$ cat config.mk
export PLATFORM = asap7
export DESIGN_NAME = reg_bus_arb
export DESIGN_NICKNAME = d
export VERILOG_FILES = /design/src/rtl/pwr_reg_pkg.sv /design/src/rtl/rr_arb2.sv /design/src/rtl/reg_bus_arb.sv
export SDC_FILE = /design/constraint.sdc
export NUM_CORES = 1
export LEC_CHECK = 0
export BUFFER_PORTS_ARGS = -buffer_cell BUFx2_ASAP7_75t_R
export CELL_PAD_IN_SITES_DETAIL_PLACEMENT = 1
export CELL_PAD_IN_SITES_GLOBAL_PLACEMENT = 2
export CORE_MARGIN = 1.5
export CORE_UTILIZATION = 30
export CORNER = BC
export CTS_CLUSTER_SIZE = 25
export DETAILED_ROUTE_END_ITERATION = 8
export PLACE_DENSITY = 0.89
export SLEW_MARGIN = 0
export SYNTH_ARGS = -nofsm -noshare
export SYNTH_HDL_FRONTEND = slang
export SYNTH_SLANG_ARGS = --single-unit
$ cat constraint.sdc
# times in ps, capacitances in fF
create_clock -name i_clk -period 220 [get_ports i_clk]
set_input_delay 44 -clock i_clk [delete_from_list [all_inputs] [get_ports i_clk]]
set_output_delay 44 -clock i_clk [all_outputs]
set_load 2 [all_outputs]
$ cat src/rtl/pwr_reg_pkg.sv
// Shared types and default widths for the register-bus arbiter slice.
package pwr_reg_pkg;

   localparam int DEF_DW = 8;
   localparam int DEF_AW = 8;

   typedef enum logic [1:0] {
      IDLE = 2'd0,
      ACC  = 2'd1,
      RSP  = 2'd2
   } state_e;

endpackage

$ cat src/rtl/rr_arb2.sv
// Two-way round-robin grant. The pointer remembers which requester was served last,
// and it only moves when the top actually accepts the granted request.
module rr_arb2 (
   input  logic       i_clk,
   input  logic       i_rst_n,
   input  logic [1:0] i_req,
   input  logic       i_accept,
   output logic [1:0] o_gnt
);

   logic last_q; // 1 = requester 1 was served last

   always_comb begin
      // NOTE: o_gnt gets a default before any branch, so every path assigns it and no latch is inferred.
      o_gnt = i_req;
      if (i_req == 2'b11) begin
         o_gnt = last_q ? 2'b01 : 2'b10;
      end
   end

   always_ff @(posedge i_clk or negedge i_rst_n) begin
      if (!i_rst_n) begin
         last_q <= 1'b1;
      end else if (i_accept && (o_gnt != 2'b00)) begin
         last_q <= o_gnt[1];
      end
   end

endmodule

$ cat src/rtl/reg_bus_arb.sv
// Arbitrates the SPI slave and the test engine onto one register bus.
// Each access runs IDLE -> ACC -> RSP; an illegal access skips ACC and never touches the bus.
module reg_bus_arb
   import pwr_reg_pkg::*;
#(
   parameter int DW = DEF_DW,
   parameter int AW = DEF_AW
) (
   input  logic          i_clk,
   input  logic          i_rst_n,
   input  logic          i_req0_vld,
   output logic          o_req0_rdy,
   input  logic          i_req0_wr,
   input  logic [AW-1:0] i_req0_addr,
   input  logic [DW-1:0] i_req0_wdata,
   output logic          o_rsp0_vld,
   output logic [DW-1:0] o_rsp0_rdata,
   output logic          o_rsp0_err,
   input  logic          i_req1_vld,
   output logic          o_req1_rdy,
   input  logic          i_req1_wr,
   input  logic [AW-1:0] i_req1_addr,
   input  logic [DW-1:0] i_req1_wdata,
   output logic          o_rsp1_vld,
   output logic [DW-1:0] o_rsp1_rdata,
   output logic          o_rsp1_err,
   output logic          o_wen,
   output logic          o_ren,
   output logic [AW-1:0] o_addr,
   output logic [DW-1:0] o_wdata,
   input  logic [DW-1:0] i_rdata,
   input  logic          i_test_mode_status,
   input  logic          i_cfg_mode_status
);

   state_e        state;
   logic [1:0]    gnt;
   logic          idle;
   logic          hs;
   logic          illegal;
   logic          sel_wr;
   logic [AW-1:0] sel_addr;
   logic [DW-1:0] sel_wdata;

   logic          wr_q;
   logic          id_q;
   logic          err_q;
   logic [AW-1:0] addr_q;
   logic [DW-1:0] wdata_q;
   logic [DW-1:0] rdata_q;

   rr_arb2 u_arb (
      .i_clk    (i_clk),
      .i_rst_n  (i_rst_n),
      .i_req    ({i_req1_vld, i_req0_vld}),
      .i_accept (hs),
      .o_gnt    (gnt)
   );

   assign idle      = (state == IDLE);
   assign hs        = idle && (gnt != 2'b00);
   assign sel_wr    = gnt[1] ? i_req1_wr    : i_req0_wr;
   assign sel_addr  = gnt[1] ? i_req1_addr  : i_req0_addr;
   assign sel_wdata = gnt[1] ? i_req1_wdata : i_req0_wdata;
   // The test engine may only run in test mode; anything needs at least one mode active.
   assign illegal   = (!i_test_mode_status && !i_cfg_mode_status) ||
                      (gnt[1] && !i_test_mode_status);

   // Ready is gated by reset so every output reads 0 while reset is held.
   assign o_req0_rdy = i_rst_n && idle && gnt[0];
   assign o_req1_rdy = i_rst_n && idle && gnt[1];

   always_ff @(posedge i_clk or negedge i_rst_n) begin
      if (!i_rst_n) begin
         state   <= IDLE;
         // NOTE: the captured payload is reset too, so an aborted access leaves nothing stale behind.
         wr_q    <= 1'b0;
         id_q    <= 1'b0;
         err_q   <= 1'b0;
         addr_q  <= '0;
         wdata_q <= '0;
         rdata_q <= '0;
      end else begin
         // NOTE: sequential state uses non-blocking assignments only, so every register samples pre-edge values.
         case (state)
            IDLE: begin
               if (hs) begin
                  wr_q    <= sel_wr;
                  id_q    <= gnt[1];
                  err_q   <= illegal;
                  addr_q  <= sel_addr;
                  wdata_q <= sel_wdata;
                  rdata_q <= '0;
                  state   <= illegal ? RSP : ACC;
               end
            end
            ACC: begin
               rdata_q <= wr_q ? '0 : i_rdata;
               state   <= RSP;
            end
            RSP:     state <= IDLE;
            default: state <= IDLE;
         endcase
      end
   end

   assign o_wen   = (state == ACC) &&  wr_q;
   assign o_ren   = (state == ACC) && !wr_q;
   assign o_addr  = (state == ACC) ? addr_q  : '0;
   assign o_wdata = (state == ACC) ? wdata_q : '0;

   assign o_rsp0_vld   = (state == RSP) && !id_q;
   assign o_rsp1_vld   = (state == RSP) &&  id_q;
   assign o_rsp0_rdata = o_rsp0_vld ? rdata_q : '0;
   assign o_rsp1_rdata = o_rsp1_vld ? rdata_q : '0;
   assign o_rsp0_err   = o_rsp0_vld && err_q;
   assign o_rsp1_err   = o_rsp1_vld && err_q;

endmodule

# [After elaboration in Yosys (flattened, before gate mapping)]
# Cells that the tools add are included.
[word_totals] ff_bits=30 out_inout_bits=40 elab_cells=50 input_bits=48
[op_classes] n_reduce_logical=23 n_eq_ne=4 n_mux=15
[ops] cell="$mux 8" n=8
[ops] cell="$pmux 8 s2" n=1
[ops] cell="$logic_and 1x1->1" n=13
[ops] cell="$mux 2" n=4
[ops] cell="$eq 2x2->1 const B" n=2
[ops] cell="$logic_not 1->1" n=4
[ops] cell="$pmux 2 s2" n=1
[ops] cell="$reduce_and 2->1" n=2
[ops] cell="$reduce_bool 2->1" n=2
[ops] cell="$eq 2x1->1 const B" n=1
[ops] cell="$logic_not 2->1" n=1
[ops] cell="$ne 2x1->1 const B" n=1
[ops] cell="$logic_or 1x1->1" n=1
[ops] cell="$mux 1" n=1

# [Depth between registers and ports, before layout]
# Gate-level depths: netlist of run 1.
[logic_depth] word_depth=7 depth_mapped=7 depth_no_buf=4

# [Hierarchy]
# A second synthesis of run 1 with hierarchy kept.
[hier_totals] cells_unflattened=195 hier_area_um2=25.938
[modules_own_cells] mod="reg_bus_arb" instances=1 cells_per_inst=187 area_per_inst_um2=24.961
[modules_own_cells] mod="rr_arb2" instances=1 cells_per_inst=8 area_per_inst_um2=0.977

# [Worst setup path before layout of run 1]
# No wires, ideal clock.
[synth_path] kind="register to output" start="reg state[0]" end="out o_addr[4]" arrival_time_ps=144.0 n_path_buf=1 stages_incl_launch_ff=5 path_slack_ps=32.0 t_required_ps=176.0 cell_sequence="DFFASRHQNx1 INVx1 NAND2x1 BUFx4f NOR2x1"
[synth_via] elab_chain_len=2
[synth_rtl] item="from (decl)" line_no="reg_bus_arb.sv:36" rtl="state_e state;"
[synth_rtl] item="from (signal assigned)" line_no="reg_bus_arb.sv:94" rtl="state <= illegal ? RSP : ACC;"
[synth_rtl] item="$eq 2x1->1" line_no="reg_bus_arb.sv:109" rtl="assign o_addr = (state == ACC) ? addr_q : '0;"
[synth_rtl] item="$mux 8" line_no="reg_bus_arb.sv:109"
[synth_rtl] item="to (decl)" line_no="reg_bus_arb.sv:29" rtl="output logic [AW-1:0] o_addr,"
# Every way passes these cells.

# [Final worst setup path of run 1]
[layout_path] start="reg state[0]" end="out o_rsp1_rdata[2]"
[layout_via] elab_chain_len=3
[layout_rtl] item="$eq 2x2->1" line_no="reg_bus_arb.sv:113" rtl="assign o_rsp1_vld = (state == RSP) && id_q;"
[layout_rtl] item="$logic_and 1x1->1" line_no="reg_bus_arb.sv:113"
[layout_rtl] item="$mux 8" line_no="reg_bus_arb.sv:115" rtl="assign o_rsp1_rdata = o_rsp1_vld ? rdata_q : '0;"
[layout_rtl] item="to (decl)" line_no="reg_bus_arb.sv:25" rtl="output logic [DW-1:0] o_rsp1_rdata,"
# Every way passes these cells.

==> impl_metrics.env, run 1 <==
export IMPL_status="finished, final reports clean"
export IMPL_vias=2108
export IMPL_synthAdderAreaFrac_pct=0
export IMPL_grt_pass1_wl_um=1060
export IMPL_h_tree_depth=2
export IMPL_clk_pin_slew_worst_paths_ps=20
export IMPL_final_common_cell="BUFx2"
export IMPL_die_w_um=12.3
export IMPL_fin_skew_ps=2.38
export IMPL_synth_simple_gate_area_share_pct=22.5
export IMPL_place_inst=353
export IMPL_timing_slew_headroom_pct=79.8
export IMPL_clk_root_buffer_cell="BUFx2"
export IMPL_first_iter_violations=30
export IMPL_grt_pass1_vias=2128
export IMPL_avgRoutedWirePerCell_um=1.85
export IMPL_critical_path_class="reg -> out"
export IMPL_grt_usage_pct=5.44
export IMPL_cts_buffers=5
export IMPL_max_vdd_ir_drop_mv=4.52
export IMPL_dp_hpwl_um=541
export IMPL_worst_pin_slew_ps=64.7
export IMPL_rsz0062_at_grt="false"
export IMPL_fp_coreArea_um2=85.3
export IMPL_hold_buffers=0
export IMPL_setup_tns_ps=0
export IMPL_max_freq_mhz=4690
export IMPL_power_density_nw_per_um2=26500
export IMPL_place_congestion=0.537
export IMPL_initial_core_util_pct=30.5
export IMPL_drc_errors=0
export IMPL_drive_gt1_share_pct=37.9
export IMPL_worstPathArrival_ps=169
export IMPL_cp_cell_sequence="INVx2 -> OR3x2 -> NOR2x1 -> BUFx2"
export IMPL_antenna_left=0
export IMPL_synth_area_um2=26.0
export IMPL_setup_viol=0
export IMPL_netSwitchingFraction_pct=42.3
export IMPL_leakagePower_uw=0.0157
export IMPL_ff_latch_area_um2=11.4
export IMPL_p_clk_share_pct=12.4
export IMPL_period_minus_slack_ps=213
export IMPL_start_kind="register"
export IMPL_viasPerCell=5.84
export IMPL_synth_top_area_share_pct=43.7
export IMPL_dpl_worst_slack_ps=20.8
export IMPL_ys_ff_latch=30
export IMPL_synth_compound_area_share_pct=24.5
export IMPL_fillers=583
export IMPL_synthDistinctLibCells=21
export IMPL_synthesis_instances=175
export IMPL_cp_required_ps=176
export IMPL_timing_final_ws_setup_ps=6.73
export IMPL_switchingPower_uw=397
export IMPL_drtPass1Iterations=2
export IMPL_area_growth_pct=36.0
export IMPL_ys_warn_count=1
export IMPL_cts_tree="done"
export IMPL_routed_wirelength_um=669
export IMPL_overflow=0
export IMPL_p_seq_share_pct=43.5
export IMPL_multiInputGateArea_um2=12.2
export IMPL_synth_top_cell_by_area="DFFASRHQNx1"
export IMPL_diodes=0
export IMPL_p_int_uw=542
export IMPL_hold_violations=0
export IMPL_num_rows=34
export IMPL_synth_area_leaders="DFFASRHQNx1 44%, NOR2x1 12%, AOI22x1 9.5%, AOI21x1 9.0%, NAND2x1 6.7%"
export IMPL_die_area_um2=152
export IMPL_die_y_um=12.3
export IMPL_layout_common_cells="92 x BUFx2, 35 x NOR2x1, 30 x DFFASRHQNx1, 30 x TIEHIx1"
export IMPL_cts_buffer_depth=2
export IMPL_r2r_slack_ps=30
export IMPL_ys_seq_area_share_pct=43.7
export IMPL_drv_slew=0
export IMPL_hp_class="in -> async"
export IMPL_synth_comb_area_leader="compound AO/OA/AOI/OAI gates"
export IMPL_clock_sinks=30
export IMPL_combPwrFrac_pct=44.1
export IMPL_cp_end_kind="primary output"
export IMPL_cp_slowest_cell="DFFASRHQNx1"
export IMPL_port_buffers=87
export IMPL_stdcell_count=361
export IMPL_synth_xor_xnor_area_share_pct=0
export IMPL_nNetsFinal=342
export IMPL_crit_fanout=10
export IMPL_insertion_delay_ps=36
export IMPL_grt_max_degree=20
export IMPL_num_io_pins=88
export IMPL_fin_crit_sh_pct=96.9
export IMPL_whs_ps=9.15
export IMPL_max_stage_delay_ps=48
export IMPL_max_cap_viol_count=0
export IMPL_syn_mean_instance_area_um2=0.149
## cell type report
| class | count | share of cell area, % |
|---|---|---|
| tap | 68 | 5.60 |
| multi-input combinational | 117 | 34.6 |
| timing repair buffer | 96 | 20.6 |
| tie | 30 | 3.71 |
| inverter | 14 | 1.77 |
| sequential | 30 | 32.1 |
| clock buffer | 6 | 1.52 |
## final timing paths
kind,start,end,depth (start not counted)
worst max-delay path,state[0],o_rsp1_rdata[2],4
worst min-delay path,i_rst_n,wdata_q[7],1
worst max register to register,state[1],state[0],6
worst min register to register,wdata_q[3],wdata_q[3],1
max in group asynchronous,i_rst_n,u_arb.last_q,2
min in group i_clk,i_rdata[5],rdata_q[5],2
## flip-flops by register name, indices dropped and copies added, names as in the netlist
name and count:
addr_q 8, rdata_q 8, wdata_q 8, state 2, err_q 1, id_q 1
u_arb.last_q 1, wr_q 1
## synth_stat cells
cell and instances:
AO21x1 2, AND4x1 1, OAI21x1 2, BUFx4f 1, INVx1 14, TIEHIx1 1, BUFx6f 5, AOI21x1 20
OR3x1 3, BUFx2 3, AOI22x1 17, NOR2x1 35, AND2x4 1, NAND2x1 20, OA21x2 1, BUFx12f 2
AND2x2 4, BUFx3 2, AO32x1 9, DFFASRHQNx1 30, AND3x1 2
## cells by family (layout without fill, tap and decap cells)
| family | after synthesis | after routing |
|---|---|---|
| other cells | 1 | 30 |
| flops | 30 | 30 |
| compound gates | 51 | 51 |
| simple gates | 66 | 66 |
| buf+inv | 27 | 116 |
## power groups by stage
stage / Sequential (uW) / Combinational, uW / Clock [uW]
after CTS: 409 / 418 / 119
after detailed placement: 420 / 406 / 0
after floorplan: 396 / 354 / 0
final: 409 / 414 / 116
after global routing: 415 / 438 / 124
after global placement: 418 / 402 / 0
## metrics by stage
step	area, um2	util [%]	total power [uW]
final	35.4	41.5	939
after global placement	34.6	40.5	820
after floorplan	27.3	-	750
after CTS	35.3	41.5	946
after global routing	35.4	41.5	977
after detailed placement	34.6	40.5	826
## repair_timing
action,in CTS,in global routing
gates resized for setup,4,2
pin swaps,0,1
setup endpoints to repair,37,37
setup buffers,2,0
## per-layer routing
layer	up-vias	wire, um	global-route usage [%]
M7	-	0	0
M6	0	0	0
M5	0	42	2.13
M4	40	68	2.96
M3	121	283	9.88
M2	1152	275	11.8
M1	795	-	-
## worst max-delay path, delay by kind of cell, from the launching register on
kind                   cells  cell delay (ps)
and+or+nand+nor            2               52
DFF                        1               48
buffers and inverters      2               31
Note: power is estimated with default switching activity, not from simulation.
==> run 2, diff against run 1 <==
--- a/config.mk
+++ b/config.mk
@@ -9,12 +9,15 @@
 export CELL_PAD_IN_SITES_DETAIL_PLACEMENT = 1
 export CELL_PAD_IN_SITES_GLOBAL_PLACEMENT = 2
 export CORE_MARGIN = 1.5
-export CORE_UTILIZATION = 30
+export CORE_UTILIZATION = 27
 export CORNER = BC
+export CTS_CLUSTER_DIAMETER = 5
 export CTS_CLUSTER_SIZE = 25
 export DETAILED_ROUTE_END_ITERATION = 8
-export PLACE_DENSITY = 0.89
+export PLACE_DENSITY = 0.87
 export SLEW_MARGIN = 0
 export SYNTH_ARGS = -nofsm -noshare
 export SYNTH_HDL_FRONTEND = slang
+export SYNTH_HIERARCHICAL = 1
+export SYNTH_MINIMUM_KEEP_SIZE = 0
 export SYNTH_SLANG_ARGS = --single-unit
==> constraint.sdc (replaced) <==
# times in ps, capacitances in fF
create_clock -name i_clk -period 195 [get_ports i_clk]
set_input_delay 39 -clock i_clk [delete_from_list [all_inputs] [get_ports i_clk]]
set_output_delay 39 -clock i_clk [all_outputs]
set_load 2 [all_outputs]
==> impl_metrics.env, run 2 <==
export IMPL_status="finished with violations"
export IMPL_failed_checks="setup timing"
export IMPL_place_congestion=0.514
export IMPL_hp_class="in -> async"
export IMPL_period_minus_slack_ps=206
export IMPL_viasPerCell=5.41
export IMPL_power_density_nw_per_um2=35200
export IMPL_antenna_left=0
export IMPL_critical_path_class="reg -> out"
export IMPL_p_seq_share_pct=36.3
export IMPL_grt_pass1_wl_um=1040
export IMPL_clk_root_buffer_cell="BUFx2"
export IMPL_top_regs="addr_q (8), rdata_q (8), wdata_q (8)"
export IMPL_synth_most_common_cell="NOR2x1"
export IMPL_grt_usage_pct=4.94
export IMPL_synthDistinctLibCells=21
export IMPL_hold_violations=0
export IMPL_first_iter_violations=69
export IMPL_crit_fanout=10
export IMPL_timing_final_ws_setup_ps=-11.2
export IMPL_port_buffers=87
export IMPL_leakagePower_uw=0.0193
export IMPL_r2r_end="wr_q"
export IMPL_max_stage_delay_ps=48
export IMPL_grt_pass1_vias=2046
export IMPL_fin_util_pct=41.1
export IMPL_synth_top_cell_by_area="DFFASRHQNx1"
export IMPL_die_y_um=12.8
export IMPL_stdcell_count=398
export IMPL_synth_common_cells="38 x NOR2x1, 30 x DFFASRHQNx1, 30 x INVx1"
export IMPL_die_w_um=12.8
export IMPL_insertion_delay_ps=37
export IMPL_die_area_um2=164
export IMPL_ys_seq_area_share_pct=43.8
export IMPL_worstPathArrival_ps=167
export IMPL_synth_area_um2=25.9
export IMPL_synthArstFlopShare_pct=100
export IMPL_synth_flop_cell="DFFASRHQNx1"
export IMPL_worst_pin_slew_ps=67.2
export IMPL_rsz0062_at_grt="true"
export IMPL_synth_top_area_share_pct=43.8
export IMPL_cp_required_ps=156
export IMPL_place_inst=378
export IMPL_fin_skew_ps=3.32
export IMPL_max_vdd_ir_drop_mv=5.87
export IMPL_drv_slew=0
export IMPL_cts_tree="done"
export IMPL_h_tree_depth=2
export IMPL_drive_gt1_share_pct=43.6
export IMPL_clock_sinks=30
export IMPL_switchingPower_uw=544
export IMPL_cp_cell_sequence="INVx2 -> OR3x1 -> BUFx6f -> NOR2x1 -> BUFx3"
export IMPL_ys_warn_count=33
export IMPL_drtPass1Iterations=2
export IMPL_syn_mean_instance_area_um2=0.133
export IMPL_setup_viol=37
export IMPL_combPwrFrac_pct=49.4
export IMPL_r2r_slack_ps=4
export IMPL_final_common_cell="BUFx2"
export IMPL_drc_errors=0
export IMPL_netSwitchingFraction_pct=40.6
export IMPL_synth_area_leaders="DFFASRHQNx1 44%, NOR2x1 13%, AOI21x1 9.4%, OA211x2 7.6%, NAND2x1 6.1%"
export IMPL_cts_buffers=5
export IMPL_fp_coreArea_um2=92.4
export IMPL_power_uw=1340
export IMPL_clk_pin_slew_worst_paths_ps=23
export IMPL_p_int_uw=794
export IMPL_layout_common_cells="73 x BUFx2, 38 x NOR2x1"
export IMPL_overflow=0
export IMPL_max_cap_viol_count=0
export IMPL_r2r_start="u_arb/last_q"
export IMPL_max_freq_mhz=4850
export IMPL_routed_wirelength_um=688
export IMPL_timing_slew_headroom_pct=79.0
export IMPL_ys_ff_latch=30
export IMPL_num_rows=35
export IMPL_fillers=639
export IMPL_fin_crit_sh_pct=106
export IMPL_num_io_pins=88
export IMPL_grt_max_degree=30
export IMPL_initial_core_util_pct=28.1
export IMPL_cp_slowest_cell="DFFASRHQNx1"
export IMPL_avgRoutedWirePerCell_um=1.73
export IMPL_synthesis_instances=195
export IMPL_cts_buffer_depth=2
export IMPL_whs_ps=4.17
export IMPL_diodes=0
export IMPL_start_kind="register"
export IMPL_dp_hpwl_um=546
export IMPL_area_growth_pct=46.4
export IMPL_p_clk_share_pct=14.4
export IMPL_cp_end_kind="primary output"
export IMPL_nNetsFinal=375
export IMPL_worstRegToRegCells=7
export IMPL_vias=2155
[run 2: how the worst max path moves through the flow]
stage / slack, ps / start / cells after the start / to
floorplan: 4 / u_arb/last_q / 8 / u_arb/last_q
global placement: 6 / i_req0_vld / 7 / addr_q[1]
detailed placement: 4 / i_req0_vld / 7 / addr_q[3]
CTS: -11 / state[0] / 5 / o_rsp0_err
global route: -18 / state[1] / 5 / o_rsp0_rdata[1]
finish: -11 / state[0] / 5 / o_rsp0_rdata[1]
[run 2: kinds of logic after synthesis]
kind of cell	after synthesis	synth area share (%)
other	2	0.337
AO/OA/AOI/OAI	51	22.4
buffers and inverters	45	10.6
AND/OR/NAND/NOR	67	22.8
flip-flops	30	43.8
[run 2: repair_timing]
action	4_1_cts	5_1_grt
setup endpoints to repair	39	57
gates cloned	0	2
gates resized for setup	29	7
setup buffers	6	3
pin swaps	2	1
hold buffers	1	0
hold endpoints to repair	1	0
[run 2: worst max-delay path, delay by kind of cell (launching register included)]
family,cells,cell delay [ps]
flip-flops,1,48
buffers and inverters,3,45
AND/OR/NAND/NOR,2,33
[run 2: final cells by class]
| cell class | instances | area, um2 | area share, % |
|---|---|---|---|
| Clock buffer | 7 | 0.831 | 2.19 |
| Multi-Input combinational cell | 118 | 11.8 | 31.0 |
| Tap cell | 70 | 2.04 | 5.38 |
| Tie cell | 30 | 1.31 | 3.46 |
| Sequential cell | 30 | 11.4 | 30.0 |
| Clock inverter | 1 | 0.0729 | 0.192 |
| Inverter | 33 | 1.52 | 3.99 |
| Timing Repair inverter | 1 | 0.0875 | 0.230 |
| Timing Repair Buffer | 108 | 8.98 | 23.7 |
[run 2: through the flow]
stage	TNS [ps]	worst slack, ps	area (um2)
CTS	-332	-11.3	37.4
global placement	0	5.92	35.3
finish	-292	-11.2	38.0
floorplan	0	3.98	27.2
detailed placement	0	3.51	35.3
global route	-539	-17.7	38.0
[run 2: per-layer routing]
layer  GRT usage [%]  vias up  wire [um]
M3              8.25      127        280
M2              10.9     1134        280
M5              1.42        0         24
M1                 -      862          -
M7                 0        -          0
M6                 0        0          0
M4              4.04       32        101
[run 2: power by group through the flow]
stage          logic, uW  registers (uW)  clock network, uW
2_1_floorplan        484             478                  0
3_3_place_gp         575             500                  0
3_5_place_dp         579             502                  0
4_1_cts              636             485                195
5_1_grt              696             493                203
6_report             660             485                192
